$ cat config.mk
export PLATFORM = ihp-sg13g2
export DESIGN_NAME = mem_access_ctrl_flat
export DESIGN_NICKNAME = d
export VERILOG_FILES = /design/src/rtl/cpu_pkg.sv /design/src/rtl/mem_access_ctrl_if.sv /design/src/rtl/mem_timeout_cnt.sv /design/src/rtl/mem_access_ctrl.sv /design/src/flat_wrapper.sv
export SDC_FILE = /design/constraint.sdc
export NUM_CORES = 1
export LEC_CHECK = 0
export BUFFER_PORTS_ARGS = -buffer_cell sg13g2_buf_2
export CAP_MARGIN = 20
export CORE_ASPECT_RATIO = 0.7
export CORE_UTILIZATION = 50
export DETAILED_ROUTE_END_ITERATION = 7
export GPL_TIMING_DRIVEN = 0
export MAX_ROUTING_LAYER = Metal4
export PLACE_DENSITY = 0.86
export SYNTH_ARGS = -nofsm -noshare
export SYNTH_HDL_FRONTEND = slang
export SYNTH_HIERARCHICAL = 1
export SYNTH_SLANG_ARGS = --single-unit
$ cat constraint.sdc
create_clock -name clk -period 1.8 [get_ports clk]
set_clock_uncertainty 0.05 [all_clocks]
set_input_delay 0.18 -clock clk [delete_from_list [all_inputs] [get_ports clk]]
set_output_delay 0.18 -clock clk [all_outputs]
set_load 0.005 [all_outputs]
$ cat src/rtl/cpu_pkg.sv
// Shared types for the MEM-stage access sequencer: FSM state encoding and default datapath width.
// Also provides the watchdog counter sizing helper.
package cpu_pkg;

    localparam int DEFAULT_DATA_W = 32;

    typedef enum logic [1:0] {
        IDLE   = 2'd0,
        ACCESS = 2'd1,
        DONE   = 2'd2
    } mem_state_e;

    // Width able to hold 0..limit; a disabled watchdog (limit 0) still gets one bit.
    function automatic int cnt_width(input int limit);
        return (limit < 1) ? 1 : $clog2(limit + 1);
    endfunction

endpackage

$ cat src/rtl/mem_access_ctrl_if.sv
// Data-memory request bus: the registered req/we/addr/wdata go out, and the 1-cycle ack returns with rdata.
// The request is held until the ack arrives, or until the watchdog gives up.
interface mem_access_ctrl_if #(
    parameter int DATA_W = cpu_pkg::DEFAULT_DATA_W
);
    logic              dmem_req;
    logic              dmem_we;
    logic [DATA_W-1:0] dmem_addr;
    logic [DATA_W-1:0] dmem_wdata;
    logic              dmem_ack;
    logic [DATA_W-1:0] dmem_rdata;

    modport master (
        output dmem_req, dmem_we, dmem_addr, dmem_wdata,
        input  dmem_ack, dmem_rdata
    );

    modport slave (
        input  dmem_req, dmem_we, dmem_addr, dmem_wdata,
        output dmem_ack, dmem_rdata
    );
endinterface

$ cat src/rtl/mem_timeout_cnt.sv
// Saturating cycle counter for the access watchdog. expired_o is combinational and rises on the
// limit-th enabled cycle; a limit of 0 never expires. No backpressure.
module mem_timeout_cnt #(
    parameter int CNT_W = 8
) (
    input  logic             clk,
    input  logic             rst_n,
    input  logic             clear_i,
    input  logic             enable_i,
    input  logic [CNT_W-1:0] limit_i,
    output logic             expired_o
);

    logic [CNT_W-1:0] cnt_q;
    logic [CNT_W-1:0] cnt_d;
    logic [CNT_W:0]   cnt_inc;

    assign cnt_inc = {1'b0, cnt_q} + (CNT_W + 1)'(1);

    always_comb begin
        cnt_d = cnt_q;
        if (clear_i) begin
            cnt_d = '0;
        end else if (enable_i && (cnt_q != limit_i)) begin
            cnt_d = cnt_inc[CNT_W-1:0];
        end
    end

    always_ff @(posedge clk or negedge rst_n) begin
        if (!rst_n) begin
            cnt_q <= '0;
        end else begin
            cnt_q <= cnt_d;
        end
    end

    // cnt_q counts the enabled cycles already completed, so the current cycle is cnt_q+1.
    assign expired_o = enable_i && (limit_i != '0) && (cnt_inc >= {1'b0, limit_i});

endmodule

$ cat src/rtl/mem_access_ctrl.sv
// MEM-stage sequencer: issues one registered dmem request per load/store, and stalls the pipeline until ack or watchdog expiry.
// Latency is 1 cycle to req, then ack+1 to DONE; minimum occupancy is 3 cycles. Backpressure is taken from dmem_ack.
module mem_access_ctrl
    import cpu_pkg::*;
#(
    parameter int DATA_W         = DEFAULT_DATA_W,
    parameter int TIMEOUT_CYCLES = 255
) (
    input  logic                clk,
    input  logic                rst_n,
    input  logic                mem_read_mem,
    input  logic                mem_write_mem,
    input  logic [DATA_W-1:0]   alu_result_mem,
    input  logic [DATA_W-1:0]   mem_wdata_mem,
    mem_access_ctrl_if.master   dmem,
    output logic [DATA_W-1:0]   mem_rdata,
    output logic                stall,
    output logic                wb_bubble,
    output logic                timeout_err
);

    localparam int                CNT_W = cnt_width(TIMEOUT_CYCLES);
    localparam logic [CNT_W-1:0]  LIMIT = CNT_W'(TIMEOUT_CYCLES);

    mem_state_e        state_q;
    logic              req_q;
    logic              we_q;
    logic [DATA_W-1:0] addr_q;
    logic [DATA_W-1:0] wdata_q;
    logic [DATA_W-1:0] rdata_q;
    logic              err_q;
    logic              op_pending;
    logic              wd_expired;

    assign op_pending = mem_read_mem | mem_write_mem;

    mem_timeout_cnt #(.CNT_W(CNT_W)) u_timeout_cnt (
        .clk       (clk),
        .rst_n     (rst_n),
        .clear_i   (state_q != ACCESS),
        .enable_i  (state_q == ACCESS),
        .limit_i   (LIMIT),
        .expired_o (wd_expired)
    );

    always_ff @(posedge clk or negedge rst_n) begin
        if (!rst_n) begin
            state_q <= IDLE;
            req_q   <= 1'b0;
            we_q    <= 1'b0;
            addr_q  <= '0;
            wdata_q <= '0;
            rdata_q <= '0;
            err_q   <= 1'b0;
        end else begin
            case (state_q)
                IDLE: begin
                    if (op_pending) begin
                        addr_q  <= alu_result_mem;
                        wdata_q <= mem_wdata_mem;
                        we_q    <= mem_write_mem;
                        req_q   <= 1'b1;
                        state_q <= ACCESS;
                    end
                end
                ACCESS: begin
                    // The ack has priority over a watchdog expiry that falls in the same cycle.
                    if (dmem.dmem_ack) begin
                        req_q   <= 1'b0;
                        if (!we_q) rdata_q <= dmem.dmem_rdata;
                        state_q <= DONE;
                    end else if (wd_expired) begin
                        req_q   <= 1'b0;
                        err_q   <= 1'b1;
                        if (!we_q) rdata_q <= '0;
                        state_q <= DONE;
                    end
                end
                // DONE lets EX/MEM advance; the op still visible there has already been served.
                DONE:    state_q <= IDLE;
                default: state_q <= IDLE;
            endcase
        end
    end

    assign stall = rst_n & (((state_q == IDLE) & op_pending) | (state_q == ACCESS));
    assign wb_bubble = stall;

    assign dmem.dmem_req   = req_q;
    assign dmem.dmem_we    = we_q;
    assign dmem.dmem_addr  = addr_q;
    assign dmem.dmem_wdata = wdata_q;
    assign mem_rdata       = rdata_q;
    assign timeout_err     = err_q;

endmodule

$ cat src/flat_wrapper.sv
// flat-port wrapper written by rule: the top's interface ports become plain ports
module mem_access_ctrl_flat import cpu_pkg::*;
#(
    parameter int DATA_W         = DEFAULT_DATA_W,
    parameter int TIMEOUT_CYCLES = 255
)
  (clk, rst_n, mem_read_mem, mem_write_mem, alu_result_mem, mem_wdata_mem, mem_rdata, stall, wb_bubble, timeout_err, dmem_dmem_req, dmem_dmem_we, dmem_dmem_addr, dmem_dmem_wdata, dmem_dmem_ack, dmem_dmem_rdata);
  mem_access_ctrl_if #(.DATA_W(DATA_W)) dmem_i ();
  input  logic clk;
  input  logic rst_n;
  input  logic mem_read_mem;
  input  logic mem_write_mem;
  input  logic [DATA_W-1:0] alu_result_mem;
  input  logic [DATA_W-1:0] mem_wdata_mem;
  output logic [DATA_W-1:0] mem_rdata;
  output logic stall;
  output logic wb_bubble;
  output logic timeout_err;
  output wire logic [$bits(dmem_i.dmem_req)-1:0] dmem_dmem_req;
  output wire logic [$bits(dmem_i.dmem_we)-1:0] dmem_dmem_we;
  output wire logic [$bits(dmem_i.dmem_addr)-1:0] dmem_dmem_addr;
  output wire logic [$bits(dmem_i.dmem_wdata)-1:0] dmem_dmem_wdata;
  input wire logic [$bits(dmem_i.dmem_ack)-1:0] dmem_dmem_ack;
  input wire logic [$bits(dmem_i.dmem_rdata)-1:0] dmem_dmem_rdata;
  assign dmem_dmem_req = dmem_i.dmem_req;
  assign dmem_dmem_we = dmem_i.dmem_we;
  assign dmem_dmem_addr = dmem_i.dmem_addr;
  assign dmem_dmem_wdata = dmem_i.dmem_wdata;
  assign dmem_i.dmem_ack = dmem_dmem_ack;
  assign dmem_i.dmem_rdata = dmem_dmem_rdata;
  mem_access_ctrl #(.DATA_W(DATA_W), .TIMEOUT_CYCLES(TIMEOUT_CYCLES)) u_core (.clk(clk), .rst_n(rst_n), .mem_read_mem(mem_read_mem), .mem_write_mem(mem_write_mem), .alu_result_mem(alu_result_mem), .mem_wdata_mem(mem_wdata_mem), .dmem(dmem_i), .mem_rdata(mem_rdata), .stall(stall), .wb_bubble(wb_bubble), .timeout_err(timeout_err));
endmodule
======== After elaboration in Yosys (flattened, before gate mapping) ========
Cells that the tools add are included.
cells by class
  mux-type cells .......................... 14
  order comparisons ....................... 1
  bitwise operators ....................... 6
  equal/unequal tests ..................... 5
  reduce and logical (&&, ||, !) cells .... 11
  add/sub/neg operators ................... 1
operator list
  operator             number
  $mux 32              4
  $mux 8               2
  $add 8x1->9 const B  1
  $ge 9x8->1 const B   1
  $reduce_and 3->1     3
  $ne 8x8->1 const B   1
  $mux 2               3
  $reduce_bool 2->1    3
  $ne 2x1->1 const B   2
  $pmux 2 s2           1
  $reduce_and 2->1     2
  $mux 1               3
  $ne 3x2->1 const B   1
  $and 1x1->1          2
  $eq 2x1->1 const B   1
  $logic_and 1x1->1    2
  $logic_not 2->1      1
  $not 1->1            2
  $or 1x1->1           2
  $pmux 1 s2           1
word-level totals
  output and inout bits ................... 101
  register bits ........................... 109
  logic and storage cells ................. 46

======== Logic depth before layout (Yosys ltp) ========
Gate-level depths: netlist of the first run.
  depth after elaboration ................. 6
  depth in mapped cells ................... 11

======== Cells and area by module ========
The synthesis of the first run kept the hierarchy.
modules (own cells, without submodules)
  module           area an instance (sq um)  cells each  instances
  mem_access_ctrl  7410.0                    302         1
  mem_timeout_cnt  1358.9                    100         1

======== Worst setup path before layout of the first run ========
OpenSTA, ideal clock, no wires.
  kind .................................... flip-flop to flip-flop
  start point ............................. register u_core.u_timeout_cnt.cnt_q[2]
  end point ............................... register u_core.rdata_q[10] (netlist: u_core/mem_rdata[10])
  library setup time ...................... 0.121 ns
  cell stages (with the launch flop) ...... 12
  path slack .............................. 0.182 ns
  period minus slack after synthesis ...... 1.618 ns
  buffers on the path ..................... 2
  data arrival time ....................... 1.447 ns
  cells stage by stage .................... dfrbpq_1 > buf_8 > and4_1 > nand4_1 > nor2_1 > a21oi_1 > and2_1 > a221oi_1 > nor2_1 > nor3_2 > buf_8 > o21ai_1
between the ends
  longest elaborated chain between the ends .. 5
ends and longest elaborated chain
  item                         RTL line               RTL
  start, declared              mem_timeout_cnt.sv:14  logic [CNT_W-1:0] cnt_q;
  start signal, assigned       mem_timeout_cnt.sv:33  cnt_q <= cnt_d;
  $add 8x1->9                  mem_timeout_cnt.sv:18  assign cnt_inc = {1'b0, cnt_q} + (CNT_W + 1)'(1);
  $ge 9x8->1                   mem_timeout_cnt.sv:38  assign expired_o = enable_i && (limit_i != '0) && (cnt_inc >= {1'b0, limit_i});
  $logic_and 1x1->1            mem_timeout_cnt.sv:38
  net u_core.wd_expired        mem_access_ctrl.sv:33  logic wd_expired;
  $reduce_bool 2->1 (no line)  n/a
  $reduce_and 3->1 (no line)   n/a
  end signal, assigned         mem_access_ctrl.sv:70  if (!we_q) rdata_q <= dmem.dmem_rdata;
  end, declared                mem_access_ctrl.sv:30  logic [DATA_W-1:0] rdata_q;
The timed path passes the listed nets, and every way through them passes these cells.
A chain may end at the register's enable or synchronous reset.

======== Worst setup path after layout of the first run ========
  start point ............................. register u_core.u_timeout_cnt.cnt_q[2]
  end point ............................... register u_core.rdata_q[25] (netlist: u_core/mem_rdata[25])
Same word-level chain as after synthesis.

==> impl_metrics.tcl, run 1 <==
set metrics [dict create \
    overflow 0 \
    finalSetupViolCount 0 \
    fill_cells 659 \
    slew_headroom 0.8814 \
    start_util 0.5246 \
    n_antenna_cell 0 \
    yosysSeqAreaShare 0.6089 \
    drv_slew 0 \
    cts_buffers 17 \
    drtAntennaViolNets 0 \
    timing.rr.end "u_core/mem_rdata[25]$_DFFE_PN0P_" \
    crit_fanout 8 \
    cap_violations 0 \
    synth_area_per_cell_um2 21.81 \
    period_share 0.9742 \
    clk_transition_reported_paths_ns 0.03 \
    p_leak_uw 0.3909 \
    dr_wl_metal3_um 9777 \
    syn_inst 402 \
    routed_wirelength_um 21490 \
    cp-start-kind "flop" \
    viasPerCell 5.722 \
    hold_path_end "u_core/mem_rdata[1]$_DFFE_PN0P_" \
    final_nets 823 \
    drt_iter0_drc 291 \
    clkLatencyLatePin_ns 0.30 \
    min_period_ns 1.753 \
    grt_max_degree 17 \
    cts_tree "done" \
    multiInputGateArea_um2 2838 \
    cp.arrival_ns 1.88 \
    most-common-layout-cells "buf_2 (210), dfrbpq_1 (106), mux2_1 (65)" \
    tightestPinTransition_ns 0.2974 \
    hpwlAfterDp_um 17190 \
    grt_usage 0.1380 \
    die_w_um 193.3 \
    drv_fanout 1 \
    p_per_area_nw_per_um2 812.5 \
    std_cell_rows 28 \
    layout.area.seq_um2 5345 \
    core_um2 16710 \
    cp.required_ns 1.92 \
    synth.distinct_cells 31 \
    io_pins 202 \
    netSwitchingPower_uw 2273 \
    holdPathStages 3 \
    wl_per_cell_um 29.72 \
    fp.dieArea_um2 28180 \
    hp-start "dmem_dmem_rdata[1]" \
    grt_pass1_vias 4441 \
    pwr-share-clk 0.199 \
    final.setup.tns_ns 0 \
    r2r_setup_slack_ns 0.05 \
    failed_checks "fanout limit" \
    crit_type "reg -> reg" \
    min_path_type "in -> reg" \
    grt_pass1_wl_um 32280 \
    ctsHtreeMaxLevel 4 \
    ys_warn_count 5 \
    wl_metal2_um 11160 \
    root_buffer "buf_8" \
    drc_errors 0 \
    swShare 0.2265 \
    timing.fmax_mhz 570.3 \
    status "complete, but fails checks" \
    vias 4137 \
    vdd_drop_max_mv 12.93 \
    crit_path_end_kind "flop" \
    routed-wl-metal4_um 554 \
    drive_gt1_frac 0.3541 \
    p_int_uw 7760 \
    stdcell_area_um2 12350 \
    place_congestion 0.7402 \
    cts_buffer_depth 2 \
    hold_viol_final 0 \
    final_common_cell "buf_2" \
    die_y_um 145.8 \
    rsz0062_at_grt "true" \
    grt_antenna_before_repair 0 \
    r2r_cells 13 \
    port-buffer-count 200 \
    ys_ff_latch 109 \
    seq_power_share 0.518 \
    combPwrFrac 0.283 \
    regToRegStartpoint "u_core/u_timeout_cnt/cnt_q[2]$_DFFE_PN0P_" \
    firstDrtPassIters 4 \
    syn_to_final_growth_pct 40.82 \
    n_tap_cell 0 \
    cts_sinks 109 \
    place_area_um2 11140 \
    syn-cell-area_um2 8769 \
]
==> per-stage QoR <==
step | utilization | hold slack [ns] | cells | total power [uW] | worst slack, ns
detailed placement | 0.6666 | 0.2353 | 679 | 7957 | -0.4127
global placement | 0.6488 | 0.2275 | 638 | 7734 | -0.1458
finish | 0.7388 | 0.01532 | 723 | 10030 | 0.04652
floorplan | - | 0.2228 | 438 | 6500 | 0.1820
global route | 0.7388 | 0.0008327 | 723 | 10470 | -0.02900
CTS | 0.7306 | 0.0007142 | 719 | 10030 | 0.006125
==> power by group through the flow <==
stage	Combinational [uW]	Clock [uW]	Sequential, uW
after floorplan	1340	0	5160
after global placement	2560	0	5180
after detailed placement	2760	0	5200
after CTS	2810	2020	5200
after global routing	3070	2100	5290
final	2840	1990	5200
==> worst max path at each step <==
stage                                         startpoint                          endpoint  slack [ns]  cells past startpoint
3_3_place_gp                                       rst_n                         wb_bubble       -0.15                      5
5_1_grt        u_core/u_timeout_cnt/cnt_q[2]$_DFFE_PN0P_   u_core/mem_rdata[9]$_DFFE_PN0P_       -0.03                     13
3_5_place_dp               u_core/state_q[1]$_DFFE_PN0P_  u_core/mem_rdata[10]$_DFFE_PN0P_       -0.41                     12
2_1_floorplan  u_core/u_timeout_cnt/cnt_q[2]$_DFFE_PN0P_  u_core/mem_rdata[10]$_DFFE_PN0P_        0.18                     11
4_1_cts        u_core/u_timeout_cnt/cnt_q[1]$_DFFE_PN0P_  u_core/mem_rdata[10]$_DFFE_PN0P_       0.006                     12
6_report       u_core/u_timeout_cnt/cnt_q[2]$_DFFE_PN0P_  u_core/mem_rdata[25]$_DFFE_PN0P_        0.05                     13
==> cell families (layout without fill, tap and decap cells) <==
| kind of cell | count (synthesis) | in the layout | synth area share |
|---|---|---|---|
| DFF | 109 | 109 | 0.6089 |
| and+or+nand+nor | 87 | 87 | 0.09601 |
| muxes | 65 | 65 | 0.1345 |
| buffers and inverters | 65 | 350 | 0.06766 |
| AOI/OAI and AO/OA | 58 | 58 | 0.06392 |
| xor gates and xnor gates | 17 | 17 | 0.02814 |
| other | 1 | 37 | 0.0008277 |
==> metal layers <==
metal | part of all wire | track usage | vias to the layer above
Metal5 | 0 | - | -
Metal4 | 0.026 | 0 | 0
Metal3 | 0.45 | 0.1635 | 118
Metal2 | 0.52 | 0.2443 | 1930
Metal1 | - | - | 2089
==> sequential cells by signal (all words and copies together) (netlist names) <==
register	count
u_core/dmem.dmem_we	1
u_core/mem_rdata	32
u_core/dmem.dmem_addr	32
u_core/timeout_err	1
u_core/u_timeout_cnt/cnt_q	8
u_core/state_q	2
u_core/dmem.dmem_req	1
u_core/dmem.dmem_wdata	32
==> layout make-up <==
class | instances | share of cell area
timing repair buffer | 265 | 0.2056
buffer | 25 | 0.03027
clock inverter | 3 | 0.001322
sequential | 109 | 0.4329
multi-input combinational | 227 | 0.2298
tie | 37 | 0.02175
clock buffer | 17 | 0.06068
inverter | 40 | 0.01778
==> synthesized netlist by cell type (all sizes together) <==
| cell | count | area (um^2) |
|---|---|---|
| nand2b | 3 | 32.66 |
| and4 | 1 | 14.52 |
| a21o | 5 | 63.50 |
| nor2 | 24 | 181.4 |
| a22oi | 3 | 32.55 |
| inv | 40 | 219.5 |
| dfrbpq | 109 | 5340 |
| mux2 | 65 | 1179 |
| xnor2 | 17 | 246.8 |
| and2 | 2 | 19.96 |
| nor4 | 1 | 10.89 |
| nand4 | 37 | 402.8 |
| nor3 | 5 | 52.62 |
| nor2b | 7 | 67.13 |
| nand2 | 4 | 32.66 |
| or2 | 2 | 18.14 |
| buf | 25 | 373.8 |
| o21ai | 41 | 372.0 |
| a221oi | 2 | 29.03 |
| a21oi | 7 | 63.50 |
| tiehi | 1 | 7.258 |
| nand3 | 1 | 9.072 |
==> critical path, stage by stage, from the launching register on <==
cell	delay, ns
dfrbpq_1	0.18
buf_8	0.08
and4_1	0.19
nand4_1	0.15
nor2_1	0.12
a21oi_2	0.05
and2_1	0.08
a221oi_1	0.20
nor2_2	0.08
nor3_2	0.10
buf_8	0.11
buf_8	0.08
buf_16	0.07
o21ai_1	0.07
==> timing repair <==
action | 4_1_cts | 5_1_grt
endpoints found under the setup margin | 32 | 32
setup buffers | 9 | 5
pin swaps | 6 | 11
hold endpoints to repair | 11 | 1
cloned | 0 | 0
resized for setup | 13 | 7
hold buffers | 11 | 1
No activity file was read; power rests on OpenSTA's default activity.
==> run 2, diff against run 1 <==
Settings changed: SETUP_SLACK_MARGIN set to 0.5.
==> run 2 against run 1 <==
Against the previous run:
- the flow still finishes with violations (fanout limit)
- critical path depth did not move
- routed wire length rose by 7.6%
- largest power group unchanged
- non-clock buffer count rose by 21
- critical path type unchanged
- sequential share of layout area fell by 1.3 points
==> impl_metrics.tcl, run 2 (synthesis results as in run 1) <==
set metrics [dict create \
    routed_wirelength_um 23120 \
    final_nets 844 \
    tightestPinTransition_ns 0.2389 \
    timing.rr.end "u_core/mem_rdata[22]$_DFFE_PN0P_" \
    io_pins 202 \
    crit_chain "buf_8, and4_1, and2_2, nand2_2, a21oi_2, o21ai_1, a221oi_1, nor2_2, nor3_2, buf_8, buf_8, buf_16, o21ai_1" \
    viasPerCell 5.782 \
    period_share 0.9722 \
    std_cell_rows 28 \
    grt_pass1_wl_um 33780 \
    firstDrtPassIters 4 \
    critPathMaxStageDelay_ns 0.22 \
    total_power_uw 10350 \
    cts_buffer_depth 2 \
    cp_common_cell "buf_8" \
    cap_violations 0 \
    min_path_type "in -> reg" \
    core_um2 16710 \
    clk_transition_reported_paths_ns 0.03 \
    root_buffer "buf_8" \
    holdPathStages 3 \
    slew_headroom 0.9047 \
    clkLatencyLatePin_ns 0.29 \
    rsz0062_at_grt "true" \
    wl_per_cell_um 31.07 \
    drive_gt1_frac 0.3804 \
    cp.arrival_ns 1.87 \
    die_w_um 193.3 \
    routed-wl-metal4_um 1160 \
    p_per_area_nw_per_um2 812.6 \
    vias 4302 \
    n_tap_cell 0 \
    min_period_ns 1.750 \
    wl_metal2_um 11700 \
    fp.dieArea_um2 28180 \
    crit_path_end_kind "flop" \
    drt_iter0_drc 330 \
    pre_cts_ws_ns -0.4611 \
    drv_slew 0 \
    most-common-layout-cells "buf_2 (214), dfrbpq_1 (105), mux2_1 (65)" \
    drc_errors 0 \
    ctsHtreeMaxLevel 4 \
    p_leak_uw 0.3685 \
    die_y_um 145.8 \
    layout.area.seq_um2 5347 \
    cp.required_ns 1.92 \
    dr_wl_metal3_um 10250 \
    hp-start "dmem_dmem_rdata[31]" \
    cp-start-kind "flop" \
    cts_tree "done" \
    grt_max_degree 17 \
    port-buffer-count 200 \
    final.setup.tns_ns 0 \
    crit_fanout 8 \
    status "complete, but fails checks" \
    hold_path_end "u_core/mem_rdata[31]$_DFFE_PN0P_" \
    r2r_cells 13 \
    regToRegStartpoint "u_core/u_timeout_cnt/cnt_q[2]$_DFFE_PN0P_" \
    n_antenna_cell 0 \
    timing.fmax_mhz 571.5 \
    worst_slack_ns 0.05008 \
    cts_sinks 109 \
    place_congestion 0.7387 \
    failed_checks "fanout limit" \
    crit_type "reg -> reg" \
    syn_to_final_growth_pct 45.21 \
    overflow 0 \
    grt_usage 0.1469 \
    drtAntennaViolNets 0 \
    fill_cells 665 \
    multiInputGateArea_um2 2878 \
    vdd_drop_max_mv 11.64 \
    drv_fanout 1 \
    grt_pass1_vias 4518 \
    grt_antenna_before_repair 0 \
    finalSetupViolCount 0 \
    start_util 0.5246 \
    slowest_stage "a221oi_1" \
    r2r_setup_slack_ns 0.05 \
    final_common_cell "buf_2" \
    hold_viol_final 0 \
    hpwlAfterDp_um 17490 \
    cts_buffers 17 \
]
[run 2: cell types whose count changed in the layout (fill, tap and decap cells not counted), sizes merged]
| cell | change |
|---|---|
| buf | +22 |
| dlygate4sd3 | -1 |
[run 2: how the worst max path moves through the flow]
stage,from,to,slack (ns),cells after the start
floorplan,u_core/u_timeout_cnt/cnt_q[2]$_DFFE_PN0P_,u_core/mem_rdata[10]$_DFFE_PN0P_,0.18,11
global route,u_core/u_timeout_cnt/cnt_q[2]$_DFFE_PN0P_,u_core/mem_rdata[25]$_DFFE_PN0P_,-0.08,13
global placement,rst_n,wb_bubble,-0.13,5
finish,u_core/u_timeout_cnt/cnt_q[2]$_DFFE_PN0P_,u_core/mem_rdata[22]$_DFFE_PN0P_,0.05,13
CTS,u_core/u_timeout_cnt/cnt_q[2]$_DFFE_PN0P_,u_core/mem_rdata[9]$_DFFE_PN0P_,0.09,13
detailed placement,u_core/state_q[1]$_DFFE_PN0P_,u_core/mem_rdata[9]$_DFFE_PN0P_,-0.46,12
[run 2: through the flow]
stage	hold WS, ns	cells	util	cell area [um^2]
after global routing	0.00008887	744	0.7618	12730
after floorplan	0.2228	438	-	9030
after CTS	0.0001358	728	0.7476	12500
final	0.01793	744	0.7618	12730
after global placement	0.2225	638	0.6488	10840
after detailed placement	0.2394	678	0.6662	11140
[run 2: area by class of cell]
class	instances	area share
plain buffers	25	0.03334
clock buffers	17	0.05885
clock inverters	3	0.001282
inverters	40	0.01753
multi-input cells	227	0.2260
flip-flops and latches	109	0.4199
tie cells	37	0.02109
repair buffers	286	0.2220
[run 2: what timing repair did]
action / 4_1_cts / 5_1_grt
endpoints found under the hold margin: 11 / 0
setup endpoints to repair: 84 / 85
hold buffers: 11 / 0
gates resized for setup: 38 / 26
setup buffers: 19 / 16
pin swaps: 17 / 21
[run 2: layer usage]
layer,track usage,up-vias,share of wire
Metal2,0.2654,1992,0.51
Metal5,-,-,0
Metal3,0.1677,180,0.44
Metal4,0.002479,0,0.050
Metal1,-,2130,-
[run 2: report_power, final]
group	switching, uW	internal [uW]
sequential	397	4800
combinational	1320	1810
clock	672	1330
[run 2: worst max-delay path, delay by kind of cell, from the launching register on]
kind	cells	cell delay [ns]
AOI/OAI and AO/OA	4	0.45
DFF	1	0.19
and+or+nand+nor	5	0.59
buffers and inverters	4	0.34
==> run 3, diff against run 2 <==
Settings changed: CORE_UTILIZATION 50 to 40, PLACE_DENSITY 0.86 to 0.71, SYNTH_HIERARCHICAL 1 to not set.
==> run 3 against run 2 <==
Against the previous run:
- the flow still finishes with violations (fanout limit)
- first-iteration DRC count is 28% lower
- largest cell class unchanged
- utilization is 20 points lower
- synthesized cell count is 4.7% higher
- critical path type is now in -> out
==> impl_metrics.tcl, run 3 <==
set metrics [dict create \
    cp.arrival_ns 1.01 \
    drv_fanout 1 \
    grt_pass1_wl_um 34990 \
    drv_slew 0 \
    grt_max_degree 17 \
    slowest_stage "buf_2" \
    firstDrtPassIters 4 \
    root_buffer "buf_8" \
    die_w_um 215.1 \
    ys_ff_latch 109 \
    fp.dieArea_um2 34650 \
    drive_gt1_frac 0.3793 \
    timing.fmax_mhz 804.1 \
    crit_path_end_kind "primary output" \
    grt_pass1_vias 4704 \
    place_congestion 0.7077 \
    synth_most_common_cell "dfrbpq_1" \
    tightestPinTransition_ns 0.2450 \
    finalSetupViolCount 0 \
    whs_ns 0.02780 \
    synth_top_area_share 0.5878 \
    multiInputGateArea_um2 3108 \
    utilization 0.5598 \
    worst-path-buf-inv 7 \
    cts_tree "done" \
    fill_cells 1141 \
    wl_metal2_um 12350 \
    yosys-top-cells-count "dfrbpq_1 (109), o21ai_1 (72), mux2_1 (65), nand3_1 (35), nand4_1 (34)" \
    cts_buffers 17 \
    crit_type "in -> out" \
    crit_fanout 8 \
    min_period_ns 1.244 \
    synth_area_per_cell_um2 21.58 \
    drc_errors 0 \
    routed-wl-metal4_um 499 \
    clk_transition_reported_paths_ns 0.03 \
    cts_buffer_depth 2 \
    final.setup.tns_ns 0 \
    syn_inst 421 \
    final_nets 796 \
    p_per_area_nw_per_um2 836.7 \
    die_y_um 161.1 \
    period_share 0.6909 \
    cp-start-kind "primary input" \
    vdd_drop_max_mv 7.895 \
    start_util 0.4184 \
    hold_viol_final 0 \
    routed_wirelength_um 23290 \
    synth.distinct_cells 25 \
    yosysSeqAreaShare 0.5878 \
    hpwlAfterDp_um 18770 \
    syn-cell-area_um2 9085 \
    netlist_top_cells_area "dfrbpq_1 (59%), mux2_1 (13%), o21ai_1 (7.2%), nand4_1 (4.1%), nand3_1 (3.5%)" \
    overflow 0 \
    p_leak_uw 0.6979 \
    viasPerCell 6.200 \
    std_cell_rows 32 \
    yosys.area.top_type "dfrbpq_1" \
    crit_chain "buf_2, buf_2, buf_4, buf_2, inv_1, nor3_2, buf_1, buf_2" \
    cp.required_ns 1.57 \
    clkLatencyLatePin_ns 0.29 \
    min_path_type "in -> reg" \
    critPathMaxStageDelay_ns 0.16 \
    drtAntennaViolNets 0 \
    cts_sinks 109 \
    n_antenna_cell 0 \
    slew_headroom 0.9023 \
    grt_usage 0.1220 \
    syn_nets 522 \
    most-common-layout-cells "buf_2 (221), dfrbpq_1 (108), o21ai_1 (72)" \
    wl_per_cell_um 33.46 \
    grt_antenna_before_repair 0 \
    io_pins 202 \
    ctsHtreeMaxLevel 4 \
    status "complete, but fails checks" \
    drt_iter0_drc 237 \
    critPathTopFamily "buffers and inverters" \
    cp_common_cell "buf_2" \
    dr_wl_metal3_um 10440 \
    vias 4315 \
    ys_warn_count 1 \
    failed_checks "fanout limit" \
    n_tap_cell 0 \
    cap_violations 0 \
    final_common_cell "buf_2" \
    core_um2 21710 \
    synthFlopType "dfrbpq_1" \
    layout.area.seq_um2 5342 \
    port-buffer-count 200 \
    syn_to_final_growth_pct 33.81 \
    rsz0062_at_grt "false" \
]
-- run 3: changes by cell type after synthesis, moves of 5 or more --
| cell | previous run | this run |
|---|---|---|
| xnor2_1 | 17 | 0 |
| nor2b_1 | 6 | 33 |
| nand3_1 | 1 | 35 |
| nor2_1 | 22 | 1 |
| buf_4 | 0 | 6 |
| a21o_1 | 5 | 0 |
| and2_1 | 1 | 6 |
| buf_1 | 7 | 12 |
| o21ai_1 | 41 | 72 |
| inv_1 | 39 | 6 |
-- run 3: final cells by class --
type,instances,share of cell area
sequential,109,0.4394
multi-input combinational,267,0.2557
timing repair buffer,255,0.1890
clock buffer,17,0.06164
buffer,39,0.05030
inverter,6,0.002687
clock inverter,3,0.001343
-- run 3: layer usage --
layer | track usage | vias to the layer above | share of wire
Metal4 | 0 | 0 | 0.021
Metal1 | - | 2158 | -
Metal5 | - | - | 0
Metal3 | 0.1430 | 99 | 0.45
Metal2 | 0.2176 | 2058 | 0.53
-- run 3: metrics by stage --
step | cells | area [um^2] | power (uW) | setup slack, ns
global route | 696 | 12160 | 10680 | 0.4698
floorplan | 421 | 9085 | 6666 | 0.9106
CTS | 695 | 12100 | 10220 | 0.5056
finish | 696 | 12160 | 10170 | 0.5564
detailed placement | 674 | 11280 | 8131 | 0.1212
global placement | 621 | 10900 | 7887 | -0.2821
-- run 3: worst paths after layout --
check	from	end	slack, ns	depth (start not counted)
max in group asynchronous	rst_n	u_core.mem_rdata[11]$_DFFE_PN0P_	0.92	5
setup / recovery	rst_n	wb_bubble	0.56	8
hold reg to reg	u_core.dmem.dmem_wdata[1]$_DFFE_PN0P_	u_core.dmem.dmem_wdata[1]$_DFFE_PN0P_	0.26	1
hold / removal	alu_result_mem[7]	u_core.dmem.dmem_addr[7]$_DFFE_PN0P_	0.03	2
setup reg to reg	u_core.state_q[0]$_DFFE_PN0P_	u_core.mem_rdata[28]$_DFFE_PN0P_	0.58	7
min in group asynchronous	rst_n	u_core.dmem.dmem_wdata[25]$_DFFE_PN0P_	0.31	3
-- run 3: where the power goes --
group | internal [uW] | switching, uW
Combinational | 1810 | 1330
Clock | 1330 | 683
Sequential | 4620 | 387
Total | 7770 | 2400
-- run 3: repair_timing --
action	in CTS	in global routing
hold endpoints to repair	0	1
setup endpoints to repair	44	59
resized for setup	12	10
hold buffers	0	1
setup buffers	1	0
-- run 3: cells by family (layout without fill, tap and decap cells) --
kind of cell,after synthesis,after routing,share of synthesized area
DFF,109,109,0.5878
buffers and inverters,45,320,0.07090
AOI/OAI and AO/OA,80,80,0.08068
and+or+nand+nor,122,122,0.1308
muxes,65,65,0.1298
